## src/rtl/pipeline_pkg.sv

```systemverilog
// Shared constants and the fetch-state encoding for the RV64 pipeline front end.
package pipeline_pkg;
   localparam logic [31:0] NOP_INSTR      = 32'h0000_0013;
   localparam logic [31:0] HALT_INSTR_DEF = 32'h0000_0000;
   localparam logic [63:0] RESET_PC_DEF   = 64'h0;

   typedef enum logic {
      ST_RUN  = 1'b0,
      ST_HALT = 1'b1
   } fetch_state_t;
endpackage

```

## src/rtl/if_id_reg.sv

```systemverilog
// IF/ID pipeline register: load enable, synchronous clear to NOP bubble, valid bit.
module if_id_reg
   import pipeline_pkg::*;
#(
   parameter int XLEN = 64
) (
   input  logic            clk,
   input  logic            reset,
   input  logic            i_clear,
   input  logic            i_load,
   input  logic [XLEN-1:0] i_pc,
   input  logic [31:0]     i_instr,
   output logic [XLEN-1:0] o_pc,
   output logic [31:0]     o_instr,
   output logic            o_valid
);
   logic [XLEN-1:0] r_pc;
   logic [31:0]     r_instr;
   logic            r_valid;

   // Clear beats load so a redirect or halt always leaves a bubble behind.
   always_ff @(posedge clk) begin
      if (reset || i_clear) begin
         r_pc    <= '0;
         r_instr <= NOP_INSTR;
         r_valid <= 1'b0;
      end else if (i_load) begin
         r_pc    <= i_pc;
         r_instr <= i_instr;
         r_valid <= 1'b1;
      end
   end

   assign o_pc    = r_pc;
   assign o_instr = r_instr;
   assign o_valid = r_valid;
endmodule

```

## src/rtl/if_stage.sv

```systemverilog
// Instruction-fetch stage: PC register, RUN/HALT control, stall/flush counters, IF/ID register.
module if_stage
   import pipeline_pkg::*;
#(
   parameter int              XLEN       = 64,
   parameter logic [XLEN-1:0] RESET_PC   = RESET_PC_DEF[XLEN-1:0],
   parameter logic [31:0]     HALT_INSTR = HALT_INSTR_DEF,
   parameter int              CNT_W      = 32
) (
   input  logic             clk,
   input  logic             reset,
   input  logic             pc_write,
   input  logic             IF_ID_write,
   input  logic             flush,
   input  logic [XLEN-1:0]  branch_target,
   output logic [XLEN-1:0]  imem_addr,
   input  logic [31:0]      imem_rdata,
   output logic [XLEN-1:0]  IF_ID_pc,
   output logic [31:0]      IF_ID_instr,
   output logic             IF_ID_valid,
   output logic [4:0]       IF_ID_rs1,
   output logic [4:0]       IF_ID_rs2,
   output logic             halted,
   output logic [CNT_W-1:0] stall_count,
   output logic [CNT_W-1:0] flush_count
);
   fetch_state_t     r_state, w_state_next;
   logic [XLEN-1:0]  r_pc, w_pc_next;
   logic [CNT_W-1:0] r_stall_cnt, w_stall_cnt_next;
   logic [CNT_W-1:0] r_flush_cnt, w_flush_cnt_next;
   logic             w_ifid_clear;
   logic             w_ifid_load;
   logic [XLEN-1:0]  w_target_aligned;

   assign w_target_aligned = branch_target & ~XLEN'(3);

   always_ff @(posedge clk) begin
      if (reset) begin
         r_state     <= ST_RUN;
         r_pc        <= RESET_PC;
         r_stall_cnt <= '0;
         r_flush_cnt <= '0;
      end else begin
         r_state     <= w_state_next;
         r_pc        <= w_pc_next;
         r_stall_cnt <= w_stall_cnt_next;
         r_flush_cnt <= w_flush_cnt_next;
      end
   end

   // Priority: flush > halt-detect > stall > normal; HALT holds everything.
   always_comb begin
      w_state_next     = r_state;
      w_pc_next        = r_pc;
      w_stall_cnt_next = r_stall_cnt;
      w_flush_cnt_next = r_flush_cnt;
      w_ifid_clear     = 1'b0;
      w_ifid_load      = 1'b0;
      if (flush) begin
         w_pc_next        = w_target_aligned;
         w_ifid_clear     = 1'b1;
         w_flush_cnt_next = r_flush_cnt + 1'b1;
         w_state_next     = ST_RUN;
      end else if (r_state == ST_RUN) begin
         if (pc_write && (imem_rdata == HALT_INSTR)) begin
            w_ifid_clear = 1'b1;
            w_state_next = ST_HALT;
         end else begin
            if (pc_write) begin
               w_pc_next = r_pc + XLEN'(4);
            end else begin
               w_stall_cnt_next = r_stall_cnt + 1'b1;
            end
            w_ifid_load = IF_ID_write;
         end
      end
   end

   if_id_reg #(
      .XLEN (XLEN)
   ) u_if_id_reg (
      .clk     (clk),
      .reset   (reset),
      .i_clear (w_ifid_clear),
      .i_load  (w_ifid_load),
      .i_pc    (r_pc),
      .i_instr (imem_rdata),
      .o_pc    (IF_ID_pc),
      .o_instr (IF_ID_instr),
      .o_valid (IF_ID_valid)
   );

   assign imem_addr   = r_pc;
   assign IF_ID_rs1   = IF_ID_instr[19:15];
   assign IF_ID_rs2   = IF_ID_instr[24:20];
   assign halted      = (r_state == ST_HALT);
   assign stall_count = r_stall_cnt;
   assign flush_count = r_flush_cnt;
endmodule

```

## config.mk

```make
export PLATFORM = ihp-sg13g2
export DESIGN_NAME = if_stage
export DESIGN_NICKNAME = d
export VERILOG_FILES = /design/src/rtl/pipeline_pkg.sv /design/src/rtl/if_id_reg.sv /design/src/rtl/if_stage.sv
export SDC_FILE = /design/constraint.sdc
export NUM_CORES = 1
export LEC_CHECK = 0
export BUFFER_PORTS_ARGS = -buffer_cell sg13g2_buf_2
export CAP_MARGIN = 30
export CELL_PAD_IN_SITES_DETAIL_PLACEMENT = 1
export CELL_PAD_IN_SITES_GLOBAL_PLACEMENT = 1
export CORE_MARGIN = 22
export CORE_UTILIZATION = 35
export DETAILED_ROUTE_END_ITERATION = 8
export PLACE_DENSITY_LB_ADDON = 0.1
export SYNTH_ARGS = -nofsm -noshare
export SYNTH_HDL_FRONTEND = slang
export SYNTH_SLANG_ARGS = --single-unit
```

## constraint.sdc

```tcl
create_clock -name clk -period 1.7 [get_ports clk]
set_input_delay 0.085 -clock clk [delete_from_list [all_inputs] [get_ports clk]]
set_output_delay 0.085 -clock clk [all_outputs]
set_load 0.01 [all_outputs]
```

-- Word-level counts from Yosys, hierarchy flattened
Cells that the tools add are included.
- reductions and logical operators: 8
- bitwise operators: 4
- mux-type cells: 11
- equality and inequality tests: 2
- add/subtract/negate cells: 3
- operator list (kind ; count):
    $mux 64 ; 4
    $add 32x1->32 const B ; 2
    $add 64x3->64 const B ; 1
    $logic_not 32->1 ; 1
    $mux 1 ; 7
    $reduce_and 3->1 ; 2
    $ne 2x2->1 const B ; 2
    $not 1->1 ; 4
    $reduce_and 4->1 ; 1
    $reduce_bool 2->1 ; 1
    $reduce_or 2->1 ; 1
    $logic_and 1x1->1 ; 1
    $logic_or 1x1->1 ; 1
- output and inout port bits: 236
- logic and storage cells: 36
- register bits after elaboration: 226
- bits of input ports: 101

-- Longest topological paths before layout
Gate-level depths: netlist of run 1.
- word-level depth: 6
- gate-level depth with buffers: 10
- mapped depth without buffers: 6

-- By module
Synthesis of run 1 repeated with hierarchy kept, for this count alone.
- cell total of the unflattened synthesis: 1295
- area, all modules: 21616.7 µm²
- by module, submodules not included (module ; instances ; area each (µm²) ; cells each ; seq. area each (µm²)):
    if_stage ; 1 ; 13504.5 ; 873 ; 6221.6
    if_id_reg ; 1 ; 8112.2 ; 422 ; 4751.9

-- Worst setup path after synthesis of run 1
No wires, ideal clock.
- path type: flip-flop to flip-flop
- from: register r_pc[4] (netlist: imem_addr[4])
- to: register r_pc[42] (netlist: imem_addr[42])
- stages on the path, launching flop included: 9
- library setup time: 0.119 ns
- required time: 1.581 ns
- setup slack: 0.132 ns
- period minus slack after synthesis: 1.568 ns
- arrival time: 1.449 ns
- path buffers: 2
- path through: dfrbpq_1 and4_1 nand4_1 buf_2 nand3b_1 buf_8 nor4_1 mux2_1 or2_1
- cells in the longest elaborated chain, start to end: 5
- ends and longest elaborated chain (element ; line ; text):
    start, declared ; if_stage.sv:28 ; logic [XLEN-1:0] r_pc, w_pc_next;
    start signal, assigned ; if_stage.sv:45 ; r_pc <= w_pc_next;
    $add 64x3->64 ; if_stage.sv:70 ; w_pc_next = r_pc + XLEN'(4);
    $mux 64 ; if_stage.sv:69 ; if (pc_write) begin
    $mux 64 ; if_stage.sv:65 ; if (pc_write && (imem_rdata == HALT_INSTR)) begin
    $mux 64 ; if_stage.sv:64 ; end else if (r_state == ST_RUN) begin
    $mux 64 ; if_stage.sv:59 ; if (flush) begin
Every way passes these cells. The select of a mux whose other input is x is not followed.
A chain may end at the register's enable or synchronous reset.

-- Worst setup path in the final report of run 1
- from: register r_flush_cnt[1] (netlist: flush_count[1])
- to: register r_flush_cnt[31] (netlist: flush_count[31])
- cells in the longest elaborated chain, start to end: 1
- ends and longest elaborated chain (element ; line ; text):
    start, declared ; if_stage.sv:30 ; logic [CNT_W-1:0] r_flush_cnt, w_flush_cnt_next;
    start signal, assigned ; if_stage.sv:47 ; r_flush_cnt <= w_flush_cnt_next;
    $add 32x1->32 ; if_stage.sv:62 ; w_flush_cnt_next = r_flush_cnt + 1'b1;
Every way passes these cells.

==> flow_metrics.py, run 1 <==
metrics = {
    "yosys": {
        "synth_top_cell_by_area": "dfrbpq_1",
        "ys_warn_count": 1,
        "avgSynthCellArea_um2": 16.3,
        "syn_area_mm2": 0.0211,
        "yosysUniqueCellTypes": 34,
        "synth_top_area_share": 0.516,
        "ys_seq_elements": 222,
        "ys_top_cells_by_area": "dfrbpq_1, nand2_1, a21oi_1, xnor2_1, nor2_1",
        "synth-seq-area-share": 0.516,
        "synthesis.instances": 1290,
    },
    "timing": {
        "fanout_violations": 0,
        "slew_violations": 0,
        "timing.hold.ws_ns": 0.0331,
        "finalSetupViolations": 0,
        "finalHoldViolations": 0,
        "tightest_slew_ns": 0.532,
        "final.setup_skew_ns": 0.0140,
        "fin_crit_sh": 0.930,
        "clock.fmax_ghz": 0.632,
        "maxSlewHeadroom": 0.788,
        "min_period_ns": 1.58,
    },
    "finish": {
        "syn_to_final_growth_pct": 40.1,
        "final_nets": 2143,
        "diodes": 0,
        "fin_util": 0.498,
        "drive_gt1_frac": 0.225,
    },
    "clocking": {
        "cts.path.max_buffers": 3,
        "clkLatencyLatePin_ns": 0.31,
        "cts_tree": "built",
        "path_clk_slew_ns": 0.03,
        "htreeDepth": 2,
        "clkSinkCount": 222,
        "cts_buffers": 33,
        "root_buffer": "buf_8",
    },
    "route": {
        "drt_iter0_drc": 418,
        "wl_per_cell_um": 29.1,
        "dr_wl_metal3_um": 27600,
        "via_per_inst": 5.34,
        "drc": 0,
        "antenna_left": 0,
        "via_count": 10900,
        "finalWirelength_um": 59500,
        "dr.pass1.iters": 4,
        "wl_metal4_um": 725,
        "wl_metal2_um": 31100,
    },
    "pwr": {
        "power_switching_w": 0.00215,
        "pwr-share-clk": 0.335,
        "p_per_area_mw_per_mm2": 421,
        "power.internal_w": 0.0103,
        "swShare": 0.173,
        "power_leakage_nw": 1830,
        "power_frac_seq": 0.587,
        "combPwrFrac": 0.078,
        "ir_drop_mv": 13.0,
    },
    "global_route": {
        "grt_use_total": 0.0910,
        "grt_pass1_vias": 11900,
        "grt_antenna_before_repair": 0,
        "overflow": 0,
        "grt_max_degree": 9,
        "grt_first_pass_wirelength_um": 88800,
    },
    "placed_design": {
        "numPortBuffers": 330,
        "dp_hpwl_um": 47400,
        "gp_congestion": 0.593,
    },
    "worst_setup_path": {
        "critical_path_arrival_ns": 1.77,
        "cp-end-kind": "flip-flop",
        "worstSetupPathType": "reg -> reg",
        "worst_setup_path_start_kind": "flip-flop",
        "required_ns": 1.89,
        "path_max_fanout": 4,
    },
    "floorplanning": {
        "die-area_mm2": 0.0838,
        "die_x_um": 289,
        "ios": 337,
        "coreArea_mm2": 0.0593,
        "num_rows": 64,
        "fp.dieH_um": 289,
        "tap_cells": 0,
        "initial_utilization": 0.355,
    },
    "outcome": {
        "status": "finished clean",
    },
    "worst_hold_path": {
        "hold_class": "in -> reg",
    },
    "flow_run": {
        "cap_violations": 0,
    },
}
-- sequential cells by signal, indices dropped and copies added, names as in the netlist --
| name | flops |
|---|---|
| imem_addr | 62 |
| u_if_id_reg.o_pc | 62 |
| flush_count | 32 |
| stall_count | 32 |
| u_if_id_reg.o_instr | 32 |
| halted | 1 |
| u_if_id_reg.o_valid | 1 |
-- synth_stat cells, drive strengths merged --
library cell    n
or4             5
xnor2          55
nand2         230
nand4          32
a21o            5
tiehi           1
nor3           47
o21ai          49
nand3          43
dfrbpq        222
or3            12
mux2           14
buf           124
nand3b          4
inv            41
or2            11
xor2           20
a21oi         137
nor4           74
nand2b          5
and2           15
and4           12
nor2           93
nor2b           9
dlygate4sd2     1
and3           22
a221oi          6
tielo           1
-- worst max-delay path, cell delays in order, from the launching register on --
cell and delay [ns]:
dfrbpq_1 0.22, nand4_1 0.25, nor4_2 0.17, nand4_1 0.28
nor4_2 0.20, nand4_1 0.18, mux2_1 0.16
-- power groups by stage --
stage,combinational (W),clock [W],sequential (W)
floorplan,0.000358,0,0.00738
global placement,0.000827,0,0.00735
detailed placement,0.000838,0,0.00736
CTS,0.000964,0.00424,0.00730
global route,0.00107,0.00442,0.00731
finish,0.000964,0.00416,0.00730
-- metal layers --
metal   part of all wire  vias up  global-route usage
Metal3              0.46       85               0.152
Metal5           0.00017        -                   0
Metal2              0.52     4946               0.216
Metal4             0.012        4             0.00185
Metal1                 -     5857                   -
-- logic make-up (layout without fill, tap and decap cells) --
| family | after synthesis | in the layout | share of synthesized area |
|---|---|---|---|
| and+or+nand+nor | 614 | 614 | 0.267 |
| buffers and inverters | 166 | 693 | 0.0660 |
| AOI/OAI and AO/OA | 197 | 197 | 0.0872 |
| other | 2 | 226 | 0.000688 |
| DFF | 222 | 222 | 0.516 |
| muxes | 14 | 14 | 0.0120 |
| xor gates and xnor gates | 75 | 75 | 0.0516 |
-- layout by cell type, fill, tap and decap left out, types with 49 or more instances in the layout --
master,count
buf_1,141
nor4_1,53
a21oi_1,136
nand2_1,230
buf_2,350
tiehi,222
xnor2_1,55
o21ai_1,49
dfrbpq_1,217
nor2_1,92
dlygate4sd3_1,86
-- stage by stage --
stage,TNS (ns),worst slack [ns],std cells,total power (W),cell area (um2)
floorplan,0,0.132,1514,0.00774,22700
global placement,-0.800,-0.0468,1915,0.00818,26600
detailed placement,-1.41,-0.0671,1915,0.00819,26600
CTS,0,0.00870,2034,0.0125,29400
global route,-0.0170,-0.0156,2041,0.0128,29500
finish,0,0.118,2041,0.0124,29500
-- repair_timing --
item | CTS | global route
endpoints found under the setup margin | 3 | 22
endpoints found under the hold margin | 85 | 1
gates resized for setup | 2 | 12
hold buffers | 85 | 1
pin swaps | 1 | 10
setup buffers | 0 | 6
-- final timing paths --
kind                                     startpoint                                 to  cells past startpoint  slack, ns
setup reg to reg        flush_count[1]$_SDFFE_PP0P_       flush_count[31]$_SDFFE_PP0P_                      6       0.12
setup / recovery        flush_count[1]$_SDFFE_PP0P_       flush_count[31]$_SDFFE_PP0P_                      6       0.12
hold reg to reg   u_if_id_reg.o_pc[45]$_SDFFE_PP0P_  u_if_id_reg.o_pc[45]$_SDFFE_PP0P_                      2       0.29
hold / removal                    branch_target[63]         imem_addr[63]$_SDFFE_PP0P_                      3       0.03
-- area by class of cell --
type	count	area, um2
multi-input combinational	900	8870
inverter	41	223
clock inverter	1	7.26
sequential	222	10900
clock buffer	33	1390
fill	4148	29800
tie	226	1640
timing repair buffer	618	6520
Power figures use the tool's default switching activity.
==> run 2: changes to the inputs <==
==> constraint.sdc (replaced) <==
create_clock -name clk -period 1.7 [get_ports clk]
set_input_delay 0.17 -clock clk [delete_from_list [all_inputs] [get_ports clk]]
set_output_delay 0.17 -clock clk [all_outputs]
set_load 0.01 [all_outputs]
==> flow_metrics.py, run 2 (synthesis results as in run 1) <==
metrics = {
    "pwr": {
        "pwr-share-clk": 0.338,
        "power_frac_seq": 0.594,
        "power_leakage_nw": 1910,
        "p_per_area_mw_per_mm2": 435,
        "power_w": 0.0123,
        "combPwrFrac": 0.068,
        "power_switching_w": 0.00213,
        "power.internal_w": 0.0102,
        "ir_drop_mv": 11.9,
        "swShare": 0.173,
    },
    "clocking": {
        "root_buffer": "buf_8",
        "htreeDepth": 2,
        "path_clk_slew_ns": 0.03,
        "clkLatencyLatePin_ns": 0.31,
        "clkSinkCount": 222,
        "cts_tree": "built",
        "cts.path.max_buffers": 3,
        "cts_buffers": 33,
    },
    "outcome": {
        "status": "finished clean",
    },
    "finish": {
        "final_cell_area_mm2": 0.0283,
        "fin_cells": 1963,
        "drive_gt1_frac": 0.233,
        "diodes": 0,
        "final_nets": 2065,
        "syn_to_final_growth_pct": 34.1,
        "layout_commonest_cell": "buf_2",
        "mostFrequentLayoutCells": "buf_2, nand2_1, tiehi",
    },
    "placed_design": {
        "dp_hpwl_um": 47600,
        "dp_cells": 1923,
        "numPortBuffers": 330,
        "pre_cts_slack_ns": -0.281,
        "placedInstanceArea_mm2": 0.0268,
        "gp_congestion": 0.589,
    },
    "timing": {
        "fin_crit_sh": 0.925,
        "maxSlewHeadroom": 0.825,
        "fanout_violations": 0,
        "tightest_slew_ns": 0.439,
        "finalSetupViolations": 0,
        "tns_ns": 0,
        "final.setup_skew_ns": 0.00970,
        "finalHoldViolations": 0,
        "slew_violations": 0,
        "clock.fmax_ghz": 0.636,
        "setup_slack_ns": 0.127,
        "min_period_ns": 1.57,
    },
    "route": {
        "wl_per_cell_um": 29.4,
        "via_per_inst": 5.37,
        "via_count": 10500,
        "dr.pass1.iters": 4,
        "drt_iter0_drc": 407,
        "antenna_left": 0,
        "drc": 0,
        "wl_metal2_um": 29800,
        "wl_metal4_um": 930,
        "finalWirelength_um": 57700,
        "dr_wl_metal3_um": 27000,
    },
    "global_route": {
        "grt_max_degree": 9,
        "grt_antenna_before_repair": 0,
        "grt_use_total": 0.0882,
        "overflow": 0,
        "grt_pass1_vias": 11400,
        "grt_first_pass_wirelength_um": 85800,
    },
    "worst_setup_path": {
        "critical_path_arrival_ns": 1.75,
        "ff2ff_path_depth": 8,
        "r2r-start": "imem_addr[5]$_SDFFE_PP0P_",
        "worstSetupPathType": "reg -> reg",
        "path_max_fanout": 8,
        "worst_setup_path_start_kind": "flip-flop",
        "cp-end-kind": "flip-flop",
        "required_ns": 1.87,
        "reg2reg_to": "imem_addr[48]$_SDFFE_PP0P_",
        "r2r_slack_ns": 0.13,
    },
    "floorplanning": {
        "initial_utilization": 0.355,
        "ios": 337,
        "die-area_mm2": 0.0838,
        "tap_cells": 0,
        "fp.dieH_um": 289,
        "coreArea_mm2": 0.0593,
        "num_rows": 64,
        "die_x_um": 289,
    },
    "worst_hold_path": {
        "min_to": "imem_addr[43]$_SDFFE_PP0P_",
        "whs_path_depth": 3,
        "min-delay-start": "branch_target[43]",
        "hold_class": "in -> reg",
    },
    "flow_run": {
        "cap_violations": 0,
    },
}
==> run 2: power groups by stage <==
| stage | clock, W | sequential [W] | combinational (W) |
|---|---|---|---|
| 2_1_floorplan | 0 | 0.00738 | 0.000358 |
| 3_3_place_gp | 0 | 0.00735 | 0.000829 |
| 3_5_place_dp | 0 | 0.00736 | 0.000841 |
| 4_1_cts | 0.00423 | 0.00730 | 0.000845 |
| 5_1_grt | 0.00440 | 0.00731 | 0.000935 |
| 6_report | 0.00416 | 0.00730 | 0.000838 |
==> run 2: stage by stage <==
step / utilization / hold slack, ns
finish: 0.477 / 0.0351
global route: 0.477 / 0.0106
CTS: 0.475 / 0.00925
detailed placement: 0.451 / 0.282
global placement: 0.451 / 0.280
floorplan: - / 0.273
==> run 2: metal layers <==
layer | vias to the layer above | part of all wire | track usage
Metal3 | 112 | 0.47 | 0.149
Metal4 | 2 | 0.016 | 0.0000513
Metal5 | - | 0.000017 | 0
Metal2 | 4727 | 0.52 | 0.210
Metal1 | 5704 | - | -
==> run 2: area by class of cell <==
class	count	area, um2
tie	226	1640
clock inverter	1	7.26
sequential	222	10900
timing repair buffer	540	5300
clock buffer	33	1390
inverter	41	223
multi-input combinational	900	8840
fill	4153	31100
==> run 2: critical path: stages, from the launching register on <==
cell      delay, ns
dfrbpq_1       0.23
and4_1         0.21
nand4_1        0.14
nand3b_1       0.16
buf_8          0.12
buf_2          0.10
nor4_1         0.17
mux2_1         0.21
nor3_1         0.10
==> run 2: worst max-delay path by stage <==
stage	start	end	slack, ns	cells past startpoint
floorplan	imem_addr[4]$_SDFFE_PP0P_	imem_addr[42]$_SDFFE_PP0P_	0.13	8
global placement	imem_rdata[27]	u_if_id_reg.o_pc[9]$_SDFFE_PP0P_	-0.26	10
detailed placement	imem_rdata[27]	u_if_id_reg.o_instr[11]$_SDFFE_PP0P_	-0.28	10
CTS	imem_addr[8]$_SDFFE_PP0P_	imem_addr[47]$_SDFFE_PP0P_	0.01	8
global route	imem_addr[8]$_SDFFE_PP0P_	imem_addr[36]$_SDFFE_PP0P_	-0.003	9
finish	imem_addr[5]$_SDFFE_PP0P_	imem_addr[48]$_SDFFE_PP0P_	0.13	8
==> run 2: timing repair <==
item | in CTS | in global routing
hold buffers | 0 | 0
endpoints found under the hold margin | 0 | 0
setup buffers | 0 | 6
pin swaps | 0 | 6
gates cloned | 0 | 0
setup endpoints to repair | 2 | 115
resized for setup | 1 | 5
==> run 3: changes to the inputs <==
Settings changed: CORE_ASPECT_RATIO set to 1.4.
==> flow_metrics.py, run 3 (synthesis results as in run 1) <==
metrics = {
    "floorplanning": {
        "ios": 337,
        "tap_cells": 0,
        "coreArea_mm2": 0.0594,
        "num_rows": 76,
        "initial_utilization": 0.355,
        "fp.dieH_um": 334,
        "die_x_um": 251,
        "die-area_mm2": 0.0841,
    },
    "worst_hold_path": {
        "hold_class": "in -> reg",
    },
    "worst_setup_path": {
        "crit_slowest_cell": "dfrbpq_1",
        "cp_slowest_stage_delay_ns": 0.23,
        "required_ns": 1.82,
        "cp.buffers_inverters": 2,
        "path_max_fanout": 6,
        "cpLargestDelayFamily": "simple AND/OR/NAND/NOR gates",
        "worst_setup_path_start_kind": "flip-flop",
        "cp-end-kind": "flip-flop",
        "critical_path_arrival_ns": 1.71,
        "crit_chain": "and4_1 > nand4_1 > nand3b_1 > buf_4 > buf_2 > nor4_1 > mux2_1 > nor3_1",
        "worstSetupPathType": "reg -> reg",
    },
    "clocking": {
        "htreeDepth": 2,
        "path_clk_slew_ns": 0.03,
        "root_buffer": "buf_16",
        "cts.path.max_buffers": 3,
        "cts_tree": "built",
        "cts_buffers": 33,
        "clkLatencyLatePin_ns": 0.26,
        "hold_buffers": 0,
        "clkSinkCount": 222,
    },
    "global_route": {
        "grt_pass1_vias": 11300,
        "grt_max_degree": 9,
        "grt_first_pass_wirelength_um": 85800,
        "grt_use_total": 0.0899,
        "grt_antenna_before_repair": 0,
        "overflow": 0,
    },
    "route": {
        "wl_metal4_um": 651,
        "dr_wl_metal3_um": 26400,
        "dr.pass1.iters": 4,
        "antenna_left": 0,
        "wl_per_cell_um": 30.0,
        "drc": 0,
        "drt_iter0_drc": 366,
        "via_per_inst": 5.39,
        "finalWirelength_um": 58400,
        "wl_metal2_um": 31300,
        "via_count": 10500,
    },
    "finish": {
        "drive_gt1_frac": 0.241,
        "final_nets": 2047,
        "seqCellArea_mm2": 0.0109,
        "multiInputGateArea_mm2": 0.00886,
        "mostFrequentLayoutCells": "buf_2, nand2_1, tiehi",
        "syn_to_final_growth_pct": 33.8,
        "final_cell_area_mm2": 0.0282,
        "diodes": 0,
        "nFillCells": 4150,
        "layout_commonest_cell": "buf_2",
    },
    "timing": {
        "tns_ns": 0,
        "timing.hold.ws_ns": 0.0899,
        "slew_violations": 0,
        "clock.fmax_ghz": 0.631,
        "min_period_ns": 1.59,
        "fin_crit_sh": 0.933,
        "final.setup_skew_ns": 0.00535,
        "finalSetupViolations": 0,
        "finalHoldViolations": 0,
        "rsz0062_at_grt": "true",
        "fanout_violations": 0,
        "maxSlewHeadroom": 0.860,
        "tightest_slew_ns": 0.351,
    },
    "placed_design": {
        "placedInstanceArea_mm2": 0.0266,
        "numPortBuffers": 330,
        "gp_congestion": 0.546,
        "dp_hpwl_um": 47900,
    },
    "outcome": {
        "status": "finished clean",
    },
    "pwr": {
        "power_leakage_nw": 1930,
        "ir_drop_mv": 10.3,
        "p_per_area_mw_per_mm2": 445,
    },
    "flow_run": {
        "cap_violations": 0,
    },
}
[run 3: changes by cell type in the layout (fill, tap and decap cells not counted), sizes merged]
cell  change
buf      -18
[run 3: through the flow]
stage,util,worst slack [ns],power [W],instances
final,0.475,0.114,0.0126,1945
after global routing,0.475,-0.00613,0.0129,1945
after CTS,0.473,0.00493,0.0126,1944
after detailed placement,0.448,-0.273,0.00820,1910
after global placement,0.448,-0.135,0.00818,1909
after floorplan,-,0.132,0.00774,1514
[run 3: layout make-up]
| cell class | count | area share |
|---|---|---|
| Timing Repair Buffer | 522 | 0.181 |
| Clock buffer | 33 | 0.0531 |
| Clock inverter | 1 | 0.000257 |
| Sequential cell | 222 | 0.386 |
| Tie cell | 226 | 0.0581 |
| Multi-Input combinational cell | 900 | 0.314 |
| Inverter | 41 | 0.00791 |
[run 3: layer usage]
metal / vias up / share of wire / global-route usage
Metal3: 79 / 0.45 / 0.143
Metal5: - / 0.000051 / 0
Metal1: 5660 / - / -
Metal2: 4736 / 0.54 / 0.224
Metal4: 2 / 0.011 / 0
[run 3: timing repair]
action | in CTS | in global routing
endpoints found under the setup margin | 0 | 38
hold endpoints to repair | 0 | 0
setup buffers | 0 | 1
gates resized for setup | 0 | 13
[run 3: path summary, 6_finish.rpt]
| kind | from | endpoint | slack [ns] | cells after the start |
|---|---|---|---|---|
| setup / recovery | imem_addr[13]$_SDFFE_PP0P_ | imem_addr[48]$_SDFFE_PP0P_ | 0.11 | 8 |
| hold / removal | imem_rdata[16] | u_if_id_reg.o_instr[16]$_SDFFE_PP0P_ | 0.09 | 3 |
| setup reg to reg | imem_addr[13]$_SDFFE_PP0P_ | imem_addr[48]$_SDFFE_PP0P_ | 0.11 | 8 |
| hold reg to reg | u_if_id_reg.o_instr[11]$_SDFFE_PP0P_ | u_if_id_reg.o_instr[11]$_SDFFE_PP0P_ | 0.29 | 2 |
[run 3: worst min-delay path: cells and delay by family]
family	cells	cell delay (ns)
buf+inv	1	0.06
compound gates	1	0.05
simple gates	1	0.03
[run 3: where the power goes]
group	internal (W)	switching, W
combinational	0.000341	0.000480
clock	0.00283	0.00159
sequential	0.00723	0.0000847
